--- src/rtl/fpu_apu_dispatcher_if.sv ---
// Signal bundle between the core APU port, the dispatcher and the FPU datapath.
// The master modport is the surrounding system (core + FPU); the slave modport is the dispatcher.
interface fpu_apu_dispatcher_if #(
  parameter int FLEN     = 32,
  parameter int NARGS    = 3,
  parameter int WOP      = 6,
  parameter int NDSFLAGS = 15,
  parameter int NUSFLAGS = 5
);
  // Handshakes: core side is req/gnt, and a request transfers in the cycle where apu_req_i
  // and apu_gnt_o are both high. FPU issue is valid/ready, and a request transfers in the cycle
  // where fpu_in_valid_o and fpu_in_ready_i are both high. Once valid is raised, it and its
  // payload stay stable until ready. Results return as one-cycle pulses:
  // fpu_out_valid_i from the FPU and apu_rvalid_o to the core.
  logic                  apu_req_i;
  logic                  apu_gnt_o;
  logic [NARGS*FLEN-1:0] apu_operands_i;
  logic [WOP-1:0]        apu_op_i;
  logic [NDSFLAGS-1:0]   apu_flags_i;
  logic                  apu_rvalid_o;
  logic [FLEN-1:0]       apu_result_o;
  logic [NUSFLAGS-1:0]   apu_flags_o;
  logic [2:0]            frm_i;
  logic                  flush_i;
  logic                  fflags_clr_i;
  logic [NUSFLAGS-1:0]   fflags_o;
  logic                  fpu_in_valid_o;
  logic                  fpu_in_ready_i;
  logic [NARGS*FLEN-1:0] fpu_operands_o;
  logic [WOP-1:0]        fpu_op_o;
  logic [2:0]            fpu_rm_o;
  logic                  fpu_out_valid_i;
  logic [FLEN-1:0]       fpu_result_i;
  logic [NUSFLAGS-1:0]   fpu_status_i;
  logic [1:0]            dbg_state;

  modport master (
    output apu_req_i, apu_operands_i, apu_op_i, apu_flags_i, frm_i, flush_i, fflags_clr_i,
           fpu_in_ready_i, fpu_out_valid_i, fpu_result_i, fpu_status_i,
    input  apu_gnt_o, apu_rvalid_o, apu_result_o, apu_flags_o, fflags_o,
           fpu_in_valid_o, fpu_operands_o, fpu_op_o, fpu_rm_o, dbg_state
  );

  modport slave (
    input  apu_req_i, apu_operands_i, apu_op_i, apu_flags_i, frm_i, flush_i, fflags_clr_i,
           fpu_in_ready_i, fpu_out_valid_i, fpu_result_i, fpu_status_i,
    output apu_gnt_o, apu_rvalid_o, apu_result_o, apu_flags_o, fflags_o,
           fpu_in_valid_o, fpu_operands_o, fpu_op_o, fpu_rm_o, dbg_state
  );
endinterface

--- src/rtl/fpu_apu_dispatcher.sv ---
// Single-outstanding bridge from the core APU port to the FPU: resolves rounding mode,
// issues with valid/ready, returns a one-cycle rvalid and keeps sticky fflags.
module fpu_apu_dispatcher #(
  parameter int FLEN     = 32,
  parameter int NARGS    = 3,
  parameter int WOP      = 6,
  parameter int NDSFLAGS = 15,
  parameter int NUSFLAGS = 5
) (
  input logic                 clk,
  input logic                 rst,
  fpu_apu_dispatcher_if.slave bus
);
  typedef enum logic [1:0] {
    IDLE  = 2'd0,
    ISSUE = 2'd1,
    WAIT  = 2'd2,
    RESP  = 2'd3
  } state_t;

  localparam logic [FLEN-1:0]     CANON_NAN = FLEN'(32'h7FC0_0000);
  localparam logic [NUSFLAGS-1:0] FLAG_NV   = NUSFLAGS'(5'b10000);

  state_t     state;
  logic       drop;
  logic       gnt;
  logic [2:0] rm_res;
  logic       rm_bad;
  logic       kill;
  logic       unused_flags;

  assign gnt           = bus.apu_req_i & (state == IDLE) & ~bus.flush_i;
  assign bus.apu_gnt_o = gnt;
  assign bus.dbg_state = state;
  assign rm_res        = (bus.apu_flags_i[2:0] == 3'b111) ? bus.frm_i : bus.apu_flags_i[2:0];
  // 101/110 are reserved encodings; a dynamic RM of 111 in frm_i is illegal as well
  assign rm_bad        = (rm_res >= 3'b101);
  // a flush arriving in the completion cycle discards that result too
  assign kill          = drop | bus.flush_i;
  assign unused_flags  = ^bus.apu_flags_i[NDSFLAGS-1:3];

  always_ff @(posedge clk) begin
    if (rst) begin
      state              <= IDLE;
      drop               <= 1'b0;
      bus.apu_rvalid_o   <= 1'b0;
      bus.apu_result_o   <= '0;
      bus.apu_flags_o    <= '0;
      bus.fflags_o       <= '0;
      bus.fpu_in_valid_o <= 1'b0;
      bus.fpu_operands_o <= '0;
      bus.fpu_op_o       <= '0;
      bus.fpu_rm_o       <= 3'b000;
    end else begin
      bus.apu_rvalid_o <= 1'b0;
      if (bus.fflags_clr_i) bus.fflags_o <= '0;
      case (state)
        IDLE: begin
          drop <= 1'b0;
          if (gnt) begin
            bus.fpu_operands_o <= bus.apu_operands_i;
            bus.fpu_op_o       <= bus.apu_op_i;
            if (rm_bad) begin
              bus.apu_result_o <= CANON_NAN;
              bus.apu_flags_o  <= FLAG_NV;
              bus.apu_rvalid_o <= 1'b1;
              state            <= RESP;
            end else begin
              bus.fpu_rm_o       <= rm_res;
              bus.fpu_in_valid_o <= 1'b1;
              state              <= ISSUE;
            end
          end
        end
        ISSUE: begin
          if (bus.flush_i) drop <= 1'b1;
          if (bus.fpu_in_ready_i) begin
            bus.fpu_in_valid_o <= 1'b0;
            if (bus.fpu_out_valid_i) begin
              if (kill) begin
                drop  <= 1'b0;
                state <= IDLE;
              end else begin
                bus.apu_result_o <= bus.fpu_result_i;
                bus.apu_flags_o  <= bus.fpu_status_i;
                bus.apu_rvalid_o <= 1'b1;
                state            <= RESP;
              end
            end else begin
              state <= WAIT;
            end
          end
        end
        WAIT: begin
          if (bus.flush_i) drop <= 1'b1;
          if (bus.fpu_out_valid_i) begin
            if (kill) begin
              drop  <= 1'b0;
              state <= IDLE;
            end else begin
              bus.apu_result_o <= bus.fpu_result_i;
              bus.apu_flags_o  <= bus.fpu_status_i;
              bus.apu_rvalid_o <= 1'b1;
              state            <= RESP;
            end
          end
        end
        RESP: begin
          // clear takes effect before the OR so a coincident clear keeps this op's flags
          bus.fflags_o <= (bus.fflags_clr_i ? '0 : bus.fflags_o) | bus.apu_flags_o;
          state        <= IDLE;
        end
        default: state <= IDLE;
      endcase
    end
  end
endmodule

--- src/flat_wrapper.sv ---
// flat-port wrapper written by rule: the top's interface ports become plain ports
module fpu_apu_dispatcher_flat 
#(
  parameter int FLEN     = 32,
  parameter int NARGS    = 3,
  parameter int WOP      = 6,
  parameter int NDSFLAGS = 15,
  parameter int NUSFLAGS = 5
)
  (clk, rst, bus_apu_req_i, bus_apu_operands_i, bus_apu_op_i, bus_apu_flags_i, bus_frm_i, bus_flush_i, bus_fflags_clr_i, bus_fpu_in_ready_i, bus_fpu_out_valid_i, bus_fpu_result_i, bus_fpu_status_i, bus_apu_gnt_o, bus_apu_rvalid_o, bus_apu_result_o, bus_apu_flags_o, bus_fflags_o, bus_fpu_in_valid_o, bus_fpu_operands_o, bus_fpu_op_o, bus_fpu_rm_o, bus_dbg_state);
  fpu_apu_dispatcher_if #(.FLEN(FLEN), .NARGS(NARGS), .WOP(WOP), .NDSFLAGS(NDSFLAGS), .NUSFLAGS(NUSFLAGS)) bus_i ();
  input logic clk;
  input logic rst;
  input wire logic [$bits(bus_i.apu_req_i)-1:0] bus_apu_req_i;
  input wire logic [$bits(bus_i.apu_operands_i)-1:0] bus_apu_operands_i;
  input wire logic [$bits(bus_i.apu_op_i)-1:0] bus_apu_op_i;
  input wire logic [$bits(bus_i.apu_flags_i)-1:0] bus_apu_flags_i;
  input wire logic [$bits(bus_i.frm_i)-1:0] bus_frm_i;
  input wire logic [$bits(bus_i.flush_i)-1:0] bus_flush_i;
  input wire logic [$bits(bus_i.fflags_clr_i)-1:0] bus_fflags_clr_i;
  input wire logic [$bits(bus_i.fpu_in_ready_i)-1:0] bus_fpu_in_ready_i;
  input wire logic [$bits(bus_i.fpu_out_valid_i)-1:0] bus_fpu_out_valid_i;
  input wire logic [$bits(bus_i.fpu_result_i)-1:0] bus_fpu_result_i;
  input wire logic [$bits(bus_i.fpu_status_i)-1:0] bus_fpu_status_i;
  output wire logic [$bits(bus_i.apu_gnt_o)-1:0] bus_apu_gnt_o;
  output wire logic [$bits(bus_i.apu_rvalid_o)-1:0] bus_apu_rvalid_o;
  output wire logic [$bits(bus_i.apu_result_o)-1:0] bus_apu_result_o;
  output wire logic [$bits(bus_i.apu_flags_o)-1:0] bus_apu_flags_o;
  output wire logic [$bits(bus_i.fflags_o)-1:0] bus_fflags_o;
  output wire logic [$bits(bus_i.fpu_in_valid_o)-1:0] bus_fpu_in_valid_o;
  output wire logic [$bits(bus_i.fpu_operands_o)-1:0] bus_fpu_operands_o;
  output wire logic [$bits(bus_i.fpu_op_o)-1:0] bus_fpu_op_o;
  output wire logic [$bits(bus_i.fpu_rm_o)-1:0] bus_fpu_rm_o;
  output wire logic [$bits(bus_i.dbg_state)-1:0] bus_dbg_state;
  assign bus_i.apu_req_i = bus_apu_req_i;
  assign bus_i.apu_operands_i = bus_apu_operands_i;
  assign bus_i.apu_op_i = bus_apu_op_i;
  assign bus_i.apu_flags_i = bus_apu_flags_i;
  assign bus_i.frm_i = bus_frm_i;
  assign bus_i.flush_i = bus_flush_i;
  assign bus_i.fflags_clr_i = bus_fflags_clr_i;
  assign bus_i.fpu_in_ready_i = bus_fpu_in_ready_i;
  assign bus_i.fpu_out_valid_i = bus_fpu_out_valid_i;
  assign bus_i.fpu_result_i = bus_fpu_result_i;
  assign bus_i.fpu_status_i = bus_fpu_status_i;
  assign bus_apu_gnt_o = bus_i.apu_gnt_o;
  assign bus_apu_rvalid_o = bus_i.apu_rvalid_o;
  assign bus_apu_result_o = bus_i.apu_result_o;
  assign bus_apu_flags_o = bus_i.apu_flags_o;
  assign bus_fflags_o = bus_i.fflags_o;
  assign bus_fpu_in_valid_o = bus_i.fpu_in_valid_o;
  assign bus_fpu_operands_o = bus_i.fpu_operands_o;
  assign bus_fpu_op_o = bus_i.fpu_op_o;
  assign bus_fpu_rm_o = bus_i.fpu_rm_o;
  assign bus_dbg_state = bus_i.dbg_state;
  fpu_apu_dispatcher #(.FLEN(FLEN), .NARGS(NARGS), .WOP(WOP), .NDSFLAGS(NDSFLAGS), .NUSFLAGS(NUSFLAGS)) u_core (.clk(clk), .rst(rst), .bus(bus_i));
endmodule
--- config.mk ---
export PLATFORM = ihp-sg13g2
export DESIGN_NAME = fpu_apu_dispatcher_flat
export DESIGN_NICKNAME = d
export VERILOG_FILES = /design/src/rtl/fpu_apu_dispatcher_if.sv /design/src/rtl/fpu_apu_dispatcher.sv /design/src/flat_wrapper.sv
export SDC_FILE = /design/constraint.sdc
export NUM_CORES = 1
export LEC_CHECK = 0
export ABC_AREA = 0
export BUFFER_PORTS_ARGS = -buffer_cell sg13g2_buf_4
export CAP_MARGIN = 10
export CORE_MARGIN = 25
export CORE_UTILIZATION = 49
export CTS_CLUSTER_SIZE = 5
export DETAILED_ROUTE_END_ITERATION = 8
export PLACE_DENSITY = 0.82
export SKIP_CTS_REPAIR_TIMING = 1
export SYNTH_ARGS = -nofsm -noshare
export SYNTH_HDL_FRONTEND = slang
export SYNTH_SLANG_ARGS = --single-unit
--- constraint.sdc ---
create_clock -name clk -period 1.5 [get_ports clk]
set_input_delay 0.3 -clock clk [delete_from_list [all_inputs] [get_ports clk]]
set_output_delay 0.3 -clock clk [all_outputs]
set_load 0.05 [all_outputs]
==> qor.txt, run 1 <==
Outcome: complete, but fails checks
Violations in the final reports: fanout limit
CTS sink cnt: 152
Leading cell types by count after synthesis: 210 x nand2_1, 152 x dfrbpq_1, 107 x a21oi_1, 39 x nor2b_1, 37 x mux2_1
Initial core utilization: 50.6%
First-iteration detailed-routing DRC count: 322
Most common cell in the netlist: nand2_1
Kind of end point of the critical path: primary output
Unique masters post-synth: 25
Worst relative slew slack: 87.5%
Growth of design area from synthesis to finish: 57.4%
Antenna Cells: 0
Maximum level of the CTS H-tree: 5
Count of placed standard cells in the final layout, fillers left out: 1240
Mux contribution to synthesized area: 5.40%
Max-Cap Viols: 0
Final clock skew: 5.95 ps
Yosys top cell area share: 59.9%
Xor/xnor cell area share of the yosys netlist: 0.117%
Vias/cell: 5.02
Fin Setup TNS: 0 ps
Leakage Power: 488 nW
Clock slew seen by the registers of the worst setup and hold paths: 30 ps
DRC: 0
Routed len/inst: 27.4 µm
Max rail drop VDD: 0.00975 V
Mapped cell area: 0.0124 mm²
Min-Delay Path Class: input pin to flop
Post-layout minimum cycle time: 1380 ps
Initial antenna violation count: 0
Max stage delay on crit path: 220 ps
Cell with the largest stage delay on the worst path: dfrbpq_1
Startpoint kind of the worst setup timing path: flop
Vias after detailed routing: 6219
Die Height: 209 µm
Area share of and/or/nand/nor cells after synthesis: 19.9%
Die footprint: 0.0438 mm²
Slack of the critical path: 122 ps
Routed Antenna Nets: 0
Combinational family with the most area after synthesis: simple AND/OR/NAND/NOR gates
Post-Syn Area per Cell: 17.8 µm²
Site row count: 41
Worst Path Max Fanout: 8
Tap cell instance count: 0
Filler Cells Inserted: 1000
Pre-CTS WS: -14.7 ps
Half-perimeter wire length of the detailed placement result: 27900 µm
Total wirelength of the detailed-routed design: 34000 µm
Layout cell share with drive strength beyond 1: 29.4%
Pins over their slew limit: 0
First-pass iteration count of the detailed router: 5
Count of endpoints failing setup in the final report: 0
I/O pin cnt: 316
Sequential fraction of the synthesis area: 59.9%
Input/output buffers: 303
Number of global-route vias before repair: 6432
Width of the chip: 209 µm
Wire length of the first global-routing pass: 49900 µm
Combined global-route utilization of all metal layers: 10.2%
Count of synthesis-stage warnings from yosys: 1
Unrepaired setup endpoints after global routing: no
Main synth FF type: dfrbpq_1
Clock Latency Late Sink: 370 ps
Category of cells accounting for the largest share of critical-path delay: buffers and inverters
Core Region: 0.0245 mm²
WP data arrival: 1080 ps
TritonCTS Buffers: 49
Final-report hold violation count: 0
Worst Path Class, Setup: flop to primary output
Placed Instances: 1183
Required time at the endpoint of the critical path: 1200 ps
Weighted congestion reported at the end of routability-driven placement: 0.589
Pin count of the biggest net entering global routing: 17
Max Freq: 726 MHz
CP bufs+invs: 3
Library cell with the largest summed area after synthesis: dfrbpq_1
Nets: 1398
Clk Tree Root Cell: buf_8
Fin Hold WS: 94.8 ps
Worst-margin pin slew: 313 ps
Max clock buf depth: 3
Final critical-path share of the clock period: 91.8%
Critical Path, Cell by Cell: nor2_2, nand2_2, inv_8, buf_4, buf_8
Leftover overflow at the end of global routing: 0
Mapped Cells: 698
Number of storage elements in the synthesis netlist: 152
Pins over their fanout limit: 1
PwrDens: 616 mW/mm²
Compound-gate portion of the synthesized area: 9.63%
Cells taking the most area after synthesis: dfrbpq_1 60%, nand2_1 12%, a21oi_1 7.8%, mux2_1 5.4%, nor2b_1 2.8%
CTS tree: done
registers in the layout (all words and copies together), names as in the netlist:
signal and cells:
u_core.bus.fflags_o 5, u_core.bus.dbg_state 2, u_core.bus.fpu_operands_o 96, u_core.bus.fpu_rm_o 3, u_core.bus.apu_result_o 32, u_core.bus.apu_flags_o 5
u_core.drop 1, u_core.bus.fpu_op_o 6, u_core.bus.fpu_in_valid_o 1, u_core.bus.apu_rvalid_o 1
per-stage QoR:
step	area [µm²]	power [mW]	util, %
4_1_cts	19500	12.1	79.6
5_1_grt	19600	12.4	79.7
3_3_place_gp	18000	7.47	73.3
3_5_place_dp	18000	7.50	73.3
2_1_floorplan	13500	6.84	-
6_report	19600	12.0	79.7
per-layer routing:
| metal | track usage [%] | wire [µm] |
|---|---|---|
| Metal2 | 26.7 | 19100 |
| Metal3 | 15.5 | 14400 |
| Metal4 | 0 | 541 |
| Metal5 | 0 | 0 |
cell families (layout without fill, tap and decap cells):
kind of cell / after synthesis / count (layout)
flip-flops: 152 / 152
other: 1 / 152
buffers and inverters: 60 / 451
multiplexers: 37 / 37
AND/OR/NAND/NOR: 319 / 319
AO/OA/AOI/OAI: 128 / 128
XOR/XNOR: 1 / 1
layout make-up:
cell class / instances / area, µm² / area share, %
Sequential cell: 152 / 7450 / 38.1
Clock inverter: 8 / 43.5 / 0.223
Timing Repair Buffer: 387 / 5050 / 25.8
Tie cell: 152 / 1100 / 5.64
Inverter: 7 / 50.8 / 0.260
Clock buffer: 49 / 1500 / 7.69
Multi-Input combinational cell: 485 / 4360 / 22.3
where the power goes:
group	internal, mW	switching, mW	total, mW
clock	3.18	1.40	4.57
combinational	0.670	0.917	1.59
sequential	5.80	0.0827	5.89
layout by cell type (no fill, tap or decap), drive strengths merged:
| master | synthesis | final |
|---|---|---|
| a21o | 1 | 1 |
| a21oi | 107 | 107 |
| a221oi | 4 | 4 |
| a22oi | 6 | 6 |
| and2 | 32 | 32 |
| buf | 53 | 436 |
| dfrbpq | 152 | 152 |
| inv | 7 | 15 |
| mux2 | 37 | 37 |
| nand2 | 210 | 210 |
| nand2b | 5 | 5 |
| nand3 | 2 | 2 |
| nand3b | 1 | 1 |
| nor2 | 29 | 29 |
| nor2b | 39 | 39 |
| nor4 | 1 | 1 |
| o21ai | 10 | 10 |
| tiehi | 1 | 152 |
| xnor2 | 1 | 1 |
worst min-delay path, stage by stage:
cell,delay [ps]
buf_4,60
nand2_1,30
a21oi_1,50
worst paths after layout:
kind	start	to	slack [ps]	cells past startpoint
worst max-delay path	u_core.bus.dbg_state[1]	bus_apu_gnt_o	120	5
worst min-delay path	bus_apu_operands_i[51]	u_core.bus.fpu_operands_o[51]	90	3
worst max register to register	u_core.bus.dbg_state[1]	u_core.bus.fpu_op_o[4]	170	7
worst min register to register	u_core.bus.fpu_operands_o[71]	u_core.bus.fpu_operands_o[71]	300	2
Power figures use the tool's default switching activity.
==> run 2, diff against run 1 <==
--- a/config.mk
+++ b/config.mk
@@ -8,7 +8,7 @@
 export ABC_AREA = 0
 export BUFFER_PORTS_ARGS = -buffer_cell sg13g2_buf_4
 export CAP_MARGIN = 10
-export CORE_MARGIN = 25
+export CORE_MARGIN = 24
 export CORE_UTILIZATION = 49
 export CTS_CLUSTER_SIZE = 5
 export DETAILED_ROUTE_END_ITERATION = 8
==> run 2 against run 1 <==
  * The run still ends with fanout limit unresolved
  * Setup slack better by 13 ps
  * Sequential share of layout area about the same
  * Core utilization decreased by 0.16 points
  * Critical path depth unchanged
==> qor.txt, run 2 (synthesized netlist as in run 1, its figures left out) <==
Commonest non-fill, non-tap cells in the layout: 303 x buf_4, 209 x nand2_1, 152 x tiehi
Pre-CTS WS: 23.8 ps
Routed len/inst: 26.8 µm
Violations in the final reports: fanout limit
Nets: 1402
Min-Delay Startpoint: bus_apu_operands_i[49]
Leftover overflow at the end of global routing: 0
Count of placed standard cells in the final layout, fillers left out: 1244
Placed Instances: 1184
Launching point of the worst reg2reg path: u_core.bus.dbg_state[1]
Total wirelength of the detailed-routed design: 33400 µm
Switching share of power: 19.8%
Clk Tree Root Cell: buf_8
Slack of the critical path: 135 ps
Vias/cell: 4.98
TritonCTS Buffers: 49
Max stage delay on crit path: 220 ps
Layout cell share with drive strength beyond 1: 29.4%
Outcome: complete, but fails checks
Cell with the largest stage delay on the worst path: dfrbpq_2
Internal power: 9.65 mW
Initial core utilization: 50.5%
CTS sink cnt: 152
Max-Cap Viols: 0
Input/output buffers: 303
Die Height: 207 µm
Tap cell instance count: 0
Core Region: 0.0246 mm²
Final-report hold violation count: 0
Fin Setup TNS: 0 ps
Clock slew seen by the registers of the worst setup and hold paths: 30 ps
Routed Antenna Nets: 0
Post-layout minimum cycle time: 1370 ps
Critical Path, Cell by Cell: nor2_2, nand2_2, inv_8, buf_2, buf_8
Die footprint: 0.0430 mm²
Flip-flop count of the largest register after layout: 96
Antenna Cells: 0
Initial antenna violation count: 0
I/O pin cnt: 316
First-iteration detailed-routing DRC count: 329
Comb power frac: 13.1%
Combined global-route utilization of all metal layers: 10.3%
WP data arrival: 1070 ps
Worst relative slew slack: 87.8%
Number of global-route vias before repair: 6326
Site row count: 41
Pin count of the biggest net entering global routing: 17
Final critical-path share of the clock period: 91.0%
Max rail drop VDD: 0.0342 V
Worst-margin pin slew: 307 ps
Pins over their slew limit: 0
Clock Latency Late Sink: 370 ps
First-pass iteration count of the detailed router: 5
Worst Path Max Fanout: 8
Unrepaired setup endpoints after global routing: no
Kind of end point of the critical path: primary output
Pins over their fanout limit: 1
Leakage Power: 487 nW
Min-Delay Path Class: input pin to flop
Width of the chip: 207 µm
Growth of design area from synthesis to finish: 57.5%
Most common library cell in the layout ignoring fill and taps: buf_4
Count of endpoints failing setup in the final report: 0
Maximum level of the CTS H-tree: 5
Half-perimeter wire length of the detailed placement result: 27200 µm
Worst Path Class, Setup: flop to primary output
Max clock buf depth: 3
Max Freq: 733 MHz
Weighted congestion reported at the end of routability-driven placement: 0.577
Wire length of the first global-routing pass: 48300 µm
Largest registers: u_core.bus.fpu_operands_o (96), u_core.bus.apu_result_o (32), u_core.bus.fpu_op_o (6)
Part of the total power dissipated in the clock network: 37.9%
CP bufs+invs: 3
Required time at the endpoint of the critical path: 1200 ps
Start point of the critical path: u_core.bus.dbg_state[0]
CTS tree: done
DRC: 0
Sequential Power Share: 49.0%
Vias after detailed routing: 6200
Switching power total: 2.38 mW
Final clock skew: 4.49 ps
Startpoint kind of the worst setup timing path: flop
PwrDens: 615 mW/mm²
Category of cells accounting for the largest share of critical-path delay: buffers and inverters
Register with the most flip-flops: u_core.bus.fpu_operands_o
-- run 2: cell types whose count changed in the layout (fill, tap and decap cells not counted), sizes merged --
cell | previous run | this run
buf | 436 | 440
-- run 2: path summary, 6_finish.rpt --
path	end	slack, ps	cells past startpoint
hold / removal	u_core.bus.fpu_operands_o[49]	100	3
setup reg to reg	u_core.bus.apu_result_o[13]	250	6
hold reg to reg	u_core.bus.fpu_op_o[4]	300	2
setup / recovery	bus_apu_gnt_o	130	5
-- run 2: worst register-to-register path, stage by stage (launching register included) --
cell and delay, ps:
dfrbpq_2 220, buf_1 120, xnor2_1 100, nor2_1 270, buf_1 210, and2_1 120
mux2_1 90
-- run 2: power by group through the flow --
stage | sequential, mW | combinational [mW] | clock [mW]
2_1_floorplan | 6.28 | 0.559 | 0
3_3_place_gp | 5.93 | 1.54 | 0
3_5_place_dp | 5.94 | 1.56 | 0
4_1_cts | 5.89 | 1.58 | 4.61
5_1_grt | 5.91 | 1.69 | 4.81
6_report | 5.89 | 1.58 | 4.56
-- run 2: through the flow --
step / util (%) / power [mW] / cell area (µm²) / hold slack [ps]
2_1_floorplan: - / 6.84 / 13500 / 286
3_3_place_gp: 73.1 / 7.47 / 18000 / 287
3_5_place_dp: 73.1 / 7.50 / 18000 / 292
4_1_cts: 79.3 / 12.1 / 19500 / 71.2
5_1_grt: 79.5 / 12.4 / 19600 / 60.3
6_report: 79.5 / 12.0 / 19600 / 98.9
-- run 2: area by class of cell --
class                      count  area, µm²
clock inverter                 8       43.5
clock buffer                  49       1500
sequential                   152       7450
tie                          152       1100
inverter                       7       50.8
fill                        1006       5050
multi-input combinational    485       4360
timing repair buffer         391       5070
-- run 2: metal layers --
metal   routed length [µm]  vias to the layer above  GRT usage, %
Metal3               14200                      111          15.4
Metal2               18300                     2747          26.7
Metal5                   2                        -             0
Metal4                 883                        2         0.134
Metal1                   -                     3340             -
==> run 3, diff against run 2 <==
--- a/config.mk
+++ b/config.mk
@@ -8,6 +8,7 @@
 export ABC_AREA = 0
 export BUFFER_PORTS_ARGS = -buffer_cell sg13g2_buf_4
 export CAP_MARGIN = 10
+export CORE_ASPECT_RATIO = 1.25
 export CORE_MARGIN = 24
 export CORE_UTILIZATION = 49
 export CTS_CLUSTER_SIZE = 5
==> run 3 against run 2 <==
  * Clock skew increased by 5.7 ps
  * Highest routed layer is now Metal4
  * The flow still finishes with violations (fanout limit)
  * Critical path type unchanged
  * Combinational power about the same
  * Global-route usage about the same
==> qor.txt, run 3 (synthesized netlist as in run 1, its figures left out) <==
Maximum level of the CTS H-tree: 5
Input/output buffers: 303
TritonCTS Buffers: 49
Number of global-route vias before repair: 6344
Fin Setup TNS: 0 ps
Max Freq: 731 MHz
Max rail drop VDD: 0.00795 V
WP data arrival: 1070 ps
Core Region: 0.0247 mm²
DRC: 0
Worst relative slew slack: 93.0%
Wl on Metal2: 18600 µm
Total wirelength of the detailed-routed design: 33300 µm
Detailed-routed wire length on Metal3: 13900 µm
Vias/cell: 4.96
Wire length of the first global-routing pass: 48600 µm
Worst Path Max Fanout: 8
Final-report hold violation count: 0
Min-Delay Path Class: input pin to flop
Weighted congestion reported at the end of routability-driven placement: 0.606
CTS tree: done
Final clock skew: 10.2 ps
Die footprint: 0.0430 mm²
Count of endpoints failing setup in the final report: 0
Half-perimeter wire length of the detailed placement result: 27500 µm
Vias after detailed routing: 6166
Routed len/inst: 26.8 µm
CTS sink cnt: 152
Peak-usage layer in the global routing report: Metal2
Most common library cell in the layout ignoring fill and taps: buf_4
First-pass iteration count of the detailed router: 4
Pins over their fanout limit: 1
Worst-margin pin slew: 175 ps
Antenna Cells: 0
Combined global-route utilization of all metal layers: 10.3%
Largest registers: u_core.bus.fpu_operands_o (96), u_core.bus.apu_result_o (32), u_core.bus.fpu_op_o (6)
PwrDens: 616 mW/mm²
Worst Path Class, Setup: flop to primary output
Outcome: complete, but fails checks
Filler Cells Inserted: 1069
Max clock buf depth: 3
Pins over their slew limit: 0
Layout cell share with drive strength beyond 1: 29.3%
Clock Latency Late Sink: 370 ps
Leakage Power: 484 nW
Initial core utilization: 50.3%
First-iteration detailed-routing DRC count: 273
Die Height: 226 µm
Unrepaired setup endpoints after global routing: no
Nets: 1401
Kind of end point of the critical path: primary output
Metal3 usage in global routing: 15.2%
I/O pin cnt: 316
Growth of design area from synthesis to finish: 57.3%
Metal2 usage in global routing: 27.2%
Clock slew seen by the registers of the worst setup and hold paths: 30 ps
Placed Instances: 1186
Pin count of the biggest net entering global routing: 17
Register with the most flip-flops: u_core.bus.fpu_operands_o
Tap cell instance count: 0
Startpoint kind of the worst setup timing path: flop
Wire length on Metal4: 798 µm
Count of placed standard cells in the final layout, fillers left out: 1243
Site row count: 46
Violations in the final reports: fanout limit
Required time at the endpoint of the critical path: 1200 ps
Routed Antenna Nets: 0
Initial antenna violation count: 0
Leftover overflow at the end of global routing: 0
Flip-flop count of the largest register after layout: 96
Final critical-path share of the clock period: 91.2%
Max-Cap Viols: 0
Commonest non-fill, non-tap cells in the layout: 303 x buf_4, 210 x nand2_1, 152 x dfrbpq_1, 152 x tiehi, 107 x a21oi_1
Worst hold path stage count: 3
Cell depth of the worst flop-to-flop path: 7
Post-route total power: 12.0 mW
Metal4 Resource Use GR: 0.103%
Width of the chip: 190 µm
Post-layout minimum cycle time: 1370 ps
Clk Tree Root Cell: buf_8
## run 3: layer usage
layer	up-vias	part of all wire [%]
Metal1	3330	-
Metal2	2739	56
Metal3	97	42
Metal4	0	2.4
Metal5	-	0
## run 3: path summary, 6_finish.rpt
path,startpoint,end,slack (ps)
setup / recovery,u_core.bus.dbg_state[1],bus_apu_gnt_o,130
hold / removal,bus_apu_operands_i[69],u_core.bus.fpu_operands_o[69],100
setup reg to reg,u_core.bus.dbg_state[1],u_core.bus.fpu_operands_o[63],160
hold reg to reg,u_core.bus.fpu_operands_o[88],u_core.bus.fpu_operands_o[88],300
## run 3: area by class of cell
type                            count  area, µm²  share of cell area [%]
Clock inverter                      8       43.5                   0.223
Sequential cell                   152       7450                    38.1
Tie cell                          152       1100                    5.64
Clock buffer                       49       1500                    7.69
Timing Repair Buffer              390       5050                    25.8
Multi-Input combinational cell    485       4360                    22.3
Inverter                            7       50.8                   0.260
## run 3: power breakdown
group	switching, mW	internal (mW)
Sequential	0.0828	5.80
Combinational	0.912	0.664
Clock	1.40	3.17
## run 3: worst max-delay path, stage by stage (launching register included)
cell      delay, ps
dfrbpq_1        240
nor2_2          110
nand2_1         160
inv_8            60
buf_4           140
## run 3: per-stage QoR
| stage | hold WS [ps] | area (µm²) | utilization, % | setup slack, ps |
|---|---|---|---|---|
| final | 104 | 19600 | 79.1 | 131 |
| after floorplan | 286 | 13500 | - | 205 |
| after global placement | 285 | 18000 | 72.8 | 90.0 |
| after CTS | 70.5 | 19500 | 79.1 | 98.3 |
| after detailed placement | 292 | 18000 | 72.8 | 46.1 |
| after global routing | 65.4 | 19600 | 79.1 | 13.6 |
